## config.mk

```make
export PLATFORM = ihp-sg13g2
export DESIGN_NAME = extremum_tracker
export DESIGN_NICKNAME = d
export VERILOG_FILES = /design/src/rtl/extremum_tracker.sv
export SDC_FILE = /design/constraint.sdc
export NUM_CORES = 1
export LEC_CHECK = 0
export BUFFER_PORTS_ARGS = -buffer_cell sg13g2_buf_2
export CELL_PAD_IN_SITES_DETAIL_PLACEMENT = 2
export CELL_PAD_IN_SITES_GLOBAL_PLACEMENT = 2
export CORE_MARGIN = 20
export CORE_UTILIZATION = 35
export CTS_BUF_LIST = sg13g2_buf_8
export CTS_CLUSTER_DIAMETER = 150
export DETAILED_ROUTE_END_ITERATION = 6
export GPL_ROUTABILITY_DRIVEN = 1
export PLACE_DENSITY_LB_ADDON = 0.1
export SETUP_SLACK_MARGIN = 0.3
export SLEW_MARGIN = 20
export SYNTH_ARGS = -nofsm -noshare
export SYNTH_HDL_FRONTEND = slang
export SYNTH_SLANG_ARGS = --single-unit
```

## constraint.sdc

```tcl
create_clock -name clk -period 1.1 [get_ports clk]
set_clock_uncertainty 0.15 [all_clocks]
set_input_delay 0.11 -clock clk [delete_from_list [all_inputs] [get_ports clk]]
set_output_delay 0.11 -clock clk [all_outputs]
set_load 0.02 [all_outputs]
```

## src/rtl/extremum_tracker.sv

```systemverilog
// Frame-level min/max tracker. It reports the extremum, its position in the frame and
// the sample count over a valid/ready handshake, with all outputs registered.
module extremum_tracker #(
  parameter int WIDTH = 2,
  parameter int CNT_W = 4
) (
  input  logic             clk,
  input  logic             rst_n,
  input  logic             clear,
  input  logic             select,
  input  logic             in_valid,
  output logic             in_ready,
  input  logic [WIDTH-1:0] in_data,
  input  logic             in_last,
  output logic             out_valid,
  input  logic             out_ready,
  output logic [WIDTH-1:0] out_ext,
  output logic [CNT_W-1:0] out_index,
  output logic [CNT_W-1:0] out_count,
  output logic             out_mode
);
  typedef enum logic [1:0] {EMPTY, TRACK, REPORT} state_t;

  localparam logic [CNT_W-1:0] CNT_MAX = '1;

  state_t           state;
  logic [WIDTH-1:0] ext;
  logic [CNT_W-1:0] idx, cnt;
  logic             mode;

  logic             accept, better;
  logic [WIDTH-1:0] f_ext;
  logic [CNT_W-1:0] f_idx, f_cnt;
  logic             f_mode;

  assign accept = in_valid & in_ready;
  assign better = mode ? (in_data > ext) : (in_data < ext);

  // Running values after folding in the current sample. The first sample of a frame seeds them.
  always_comb begin
    f_ext  = ext;
    f_idx  = idx;
    f_cnt  = cnt;
    f_mode = mode;
    if (state == EMPTY) begin
      f_ext  = in_data;
      f_idx  = '0;
      f_cnt  = CNT_W'(1);
      f_mode = select;
    end else begin
      if (better) begin
        f_ext = in_data;
        f_idx = cnt;
      end
      f_cnt = (cnt == CNT_MAX) ? cnt : cnt + 1'b1;
    end
  end

  always_ff @(posedge clk) begin
    if (!rst_n) begin
      state     <= EMPTY;
      in_ready  <= 1'b0;
      out_valid <= 1'b0;
      ext       <= '0;
      idx       <= '0;
      cnt       <= '0;
      mode      <= 1'b0;
      out_ext   <= '0;
      out_index <= '0;
      out_count <= '0;
      out_mode  <= 1'b0;
    end else if (clear) begin
      state     <= EMPTY;
      in_ready  <= 1'b1;
      out_valid <= 1'b0;
    end else begin
      case (state)
        EMPTY, TRACK: begin
          in_ready <= 1'b1;
          if (accept) begin
            ext  <= f_ext;
            idx  <= f_idx;
            cnt  <= f_cnt;
            mode <= f_mode;
            if (in_last) begin
              state     <= REPORT;
              in_ready  <= 1'b0;
              out_valid <= 1'b1;
              out_ext   <= f_ext;
              out_index <= f_idx;
              out_count <= f_cnt;
              out_mode  <= f_mode;
            end else begin
              state <= TRACK;
            end
          end
        end
        REPORT: begin
          if (out_ready) begin
            state     <= EMPTY;
            in_ready  <= 1'b1;
            out_valid <= 1'b0;
          end
        end
        default: begin
          state     <= EMPTY;
          in_ready  <= 1'b1;
          out_valid <= 1'b0;
        end
      endcase
    end
  end
endmodule

```

==> key figures <==
Outcome
  • Result of the run: complete, but fails checks
  • Violated checks: setup timing

Placement
  • Worst slack after detailed placement: -144 ps
  • Half-perimeter wire length after detailed placement: 4.63 mm
  • Number of I/O port buffers: 21
  • Routability Congestion: 0.493

Timing
  • Setup WS post-layout: -67.0 ps
  • Max-fanout violation count: 0
  • Unrepaired setup endpoints after global routing: true
  • Total Negative Setup Slacks: -719 ps
  • Worst rel slew slack: 0.888
  • Top achievable clock speed: 857 MHz
  • Final Slew Violations: 0
  • Final hold violation count: 0
  • Final worst-path cycle share: 1.06
  • Pin slew with the least headroom to its limit: 281 ps
  • Clock period minus worst slack: 1170 ps
  • Endpoints failing setup: 17

Setup path
  • Cell at the slowest stage of the critical path: sg13g2_dfrbpq_2
  • WP data required: 960 ps
  • Worst setup path start: ext[1]$_SDFFE_PN0P_
  • Max FO, Critical Path: 5
  • Worst-path cell chain: nand2b_2 -> a21oi_2 -> mux2_2 -> buf_8 -> mux2_1 -> o21ai_1
  • Startpoint Class: register
  • Capturing element type of the critical path: register
  • Class of the most critical setup path: reg2reg
  • Highest cell delay on the worst timing path: 200 ps
  • Data arrival time of the critical path: 1030 ps
  • Start of the worst register-to-register path: ext[1]$_SDFFE_PN0P_
  • Worst reg2reg path depth: 6

Floorplan
  • Num tapcells: 0
  • Die footprint: 15700 sq um
  • Width of the die: 125 microns
  • Core outline area: 6740 sq um
  • Row count: 21
  • Vertical die dimension: 125 microns
  • Number of primary I/O pins: 22
  • Initial core utilization: 0.378

Clocking
  • CTS tree: done
  • Maximum level of the CTS H-tree: 2
  • Clock-pin slew of the registers on the worst-case setup and hold paths: 30 ps
  • Clock sink count: 26
  • Max Root-Sink Buffers: 2
  • CTS root buffer: sg13g2_buf_8
  • Clock buffers created by TritonCTS: 5
  • Worst-Skew Late Latency: 150 ps

Yosys
  • Average cell area after synthesis: 16.1 sq um
  • Synth top area cells: sg13g2_dfrbpq_1 (50%), sg13g2_mux2_1 (7.1%), sg13g2_a21oi_1 (5.3%), sg13g2_o21ai_1 (4.6%), sg13g2_and2_1 (4.3%)
  • Cell types with the highest counts after synthesis: sg13g2_dfrbpq_1 (26), sg13g2_a21oi_1 (15), sg13g2_o21ai_1 (13)
  • Dominant synthesized flop cell: sg13g2_dfrbpq_1
  • Total of flip-flops plus latches after synthesis: 26
  • Synth area leader: sg13g2_dfrbpq_1
  • Post-synthesis instance area: 2550 sq um
  • Leading cell type by number of instances after synthesis: sg13g2_dfrbpq_1
  • Sequential-to-total area share from yosys stat: 0.500
  • Number of warnings reported in the yosys synthesis log: 1
  • Distinct cells, synth: 22
  • Post-synthesis instance total: 158
  • Area share of the largest cell type after synthesis: 0.500

Finish
  • Share of layout cells above drive strength 1: 0.358
  • # diodes: 0
  • Area Growth Syn to Fin: 45.5%
  • Number of nets in the layout: 262
  • Share of the core filled with cells in the final layout: 0.550

Pwr
  • Maximum ir drop on the vdd rail: 0.00695 V
  • Power Density: 564 nW/um^2
  • Reported leakage power: 208 nW
  • Power, Total: 2.09 mW

Global route
  • Maximum number of pins on one net before global-route repair: 9
  • Global-route wire length before repair: 9.94 mm
  • Overflow left after global routing: 0
  • GR Util All Layers: 0.0569
  • Vias in the first global route: 1538
  • Antenna violations before repair: 0

Drt
  • Via Count: 1367
  • Per-cell routed wire length: 25.2 microns
  • First-pass iteration count of the detailed router: 4
  • Post-route DRC violation count: 0
  • Via density per instance: 5.38
  • Number of nets with antenna violations after routing: 0
  • DR iter-0 viols: 52
  • Total routed wirelength: 6.40 mm

Hold path
  • Beginning of the worst hold path: rst_n
  • Hold path cells: 2
  • Worst hold-check path type: in2reg

Job
  • Max cap viols: 0
## final timing paths
check | slack [ps] | to
max | -70 | out_index[2]$_SDFFE_PN0P_
min | 30 | out_count[0]$_SDFFE_PN0P_
max reg2reg | -70 | out_index[2]$_SDFFE_PN0P_
min reg2reg | 150 | out_index[1]$_SDFFE_PN0P_
## registers in the layout (all words and copies together) (netlist names)
signal	cells
out_mode	1
out_ext	2
idx	4
cnt	4
out_index	4
state	2
out_valid	1
ext	2
out_count	4
mode	1
in_ready	1
## placed cells by master (no fill, tap or decap), types with 10 or more instances in the layout
master,Yosys,layout
sg13g2_tiehi,1,26
sg13g2_inv_1,11,13
sg13g2_and2_1,12,12
sg13g2_dfrbpq_1,26,20
sg13g2_a21oi_2,1,10
sg13g2_buf_2,3,29
sg13g2_o21ai_1,13,13
sg13g2_nand3_1,10,10
sg13g2_buf_8,0,15
sg13g2_buf_1,5,30
## power by group
part / switching [mW] / internal (mW)
Combinational: 0.0989 / 0.0934
Clock: 0.246 / 0.344
Sequential: 0.00897 / 1.30
## kinds of logic (layout without fill, tap and decap cells)
logic type / Yosys count / count (layout) / synth area share
AO/OA/AOI/OAI: 30 / 30 / 0.110
buffers and inverters: 19 / 90 / 0.0484
flip-flops: 26 / 26 / 0.500
multiplexers: 14 / 14 / 0.103
other: 1 / 26 / 0.00285
AND/OR/NAND/NOR: 68 / 68 / 0.236
## through the flow
stage	instances	hold slack [ps]	cell area [sq um]
after floorplan	183	91.4	2800
after global placement	230	126	3180
after detailed placement	230	140	3180
after CTS	247	35.5	3590
after global routing	254	39.3	3710
final	254	33.7	3710
## area by class of cell
cell class / count / area (sq um)
flip-flops and latches: 26 / 1280
tie cells: 26 / 189
clock buffers: 5 / 118
repair buffers: 71 / 746
multi-input cells: 112 / 1290
clock inverters: 3 / 16.3
fillers: 427 / 3040
inverters: 11 / 65.3
## worst max-delay path: cells and delay by family (launching register included)
| family | cells | cell delay [ps] |
|---|---|---|
| multiplexers | 2 | 320 |
| AND/OR/NAND/NOR | 1 | 120 |
| buffers and inverters | 1 | 90 |
| AO/OA/AOI/OAI | 2 | 160 |
| flip-flops | 1 | 200 |
## repair_timing
item	in CTS	in global routing
endpoints found under the hold margin	0	0
setup endpoints to repair	27	26
hold buffers	0	0
setup buffers	9	7
resized for setup	36	14
pin swaps	13	14
## per-layer routing
metal / vias up / wire length (microns) / GRT usage
Metal1: 725 / - / -
Metal2: 628 / 3700 / 0.155
Metal3: 14 / 2550 / 0.0818
Metal4: 0 / 155 / 0
Metal5: - / 0 / 0
(Power assumes the default switching activity.)
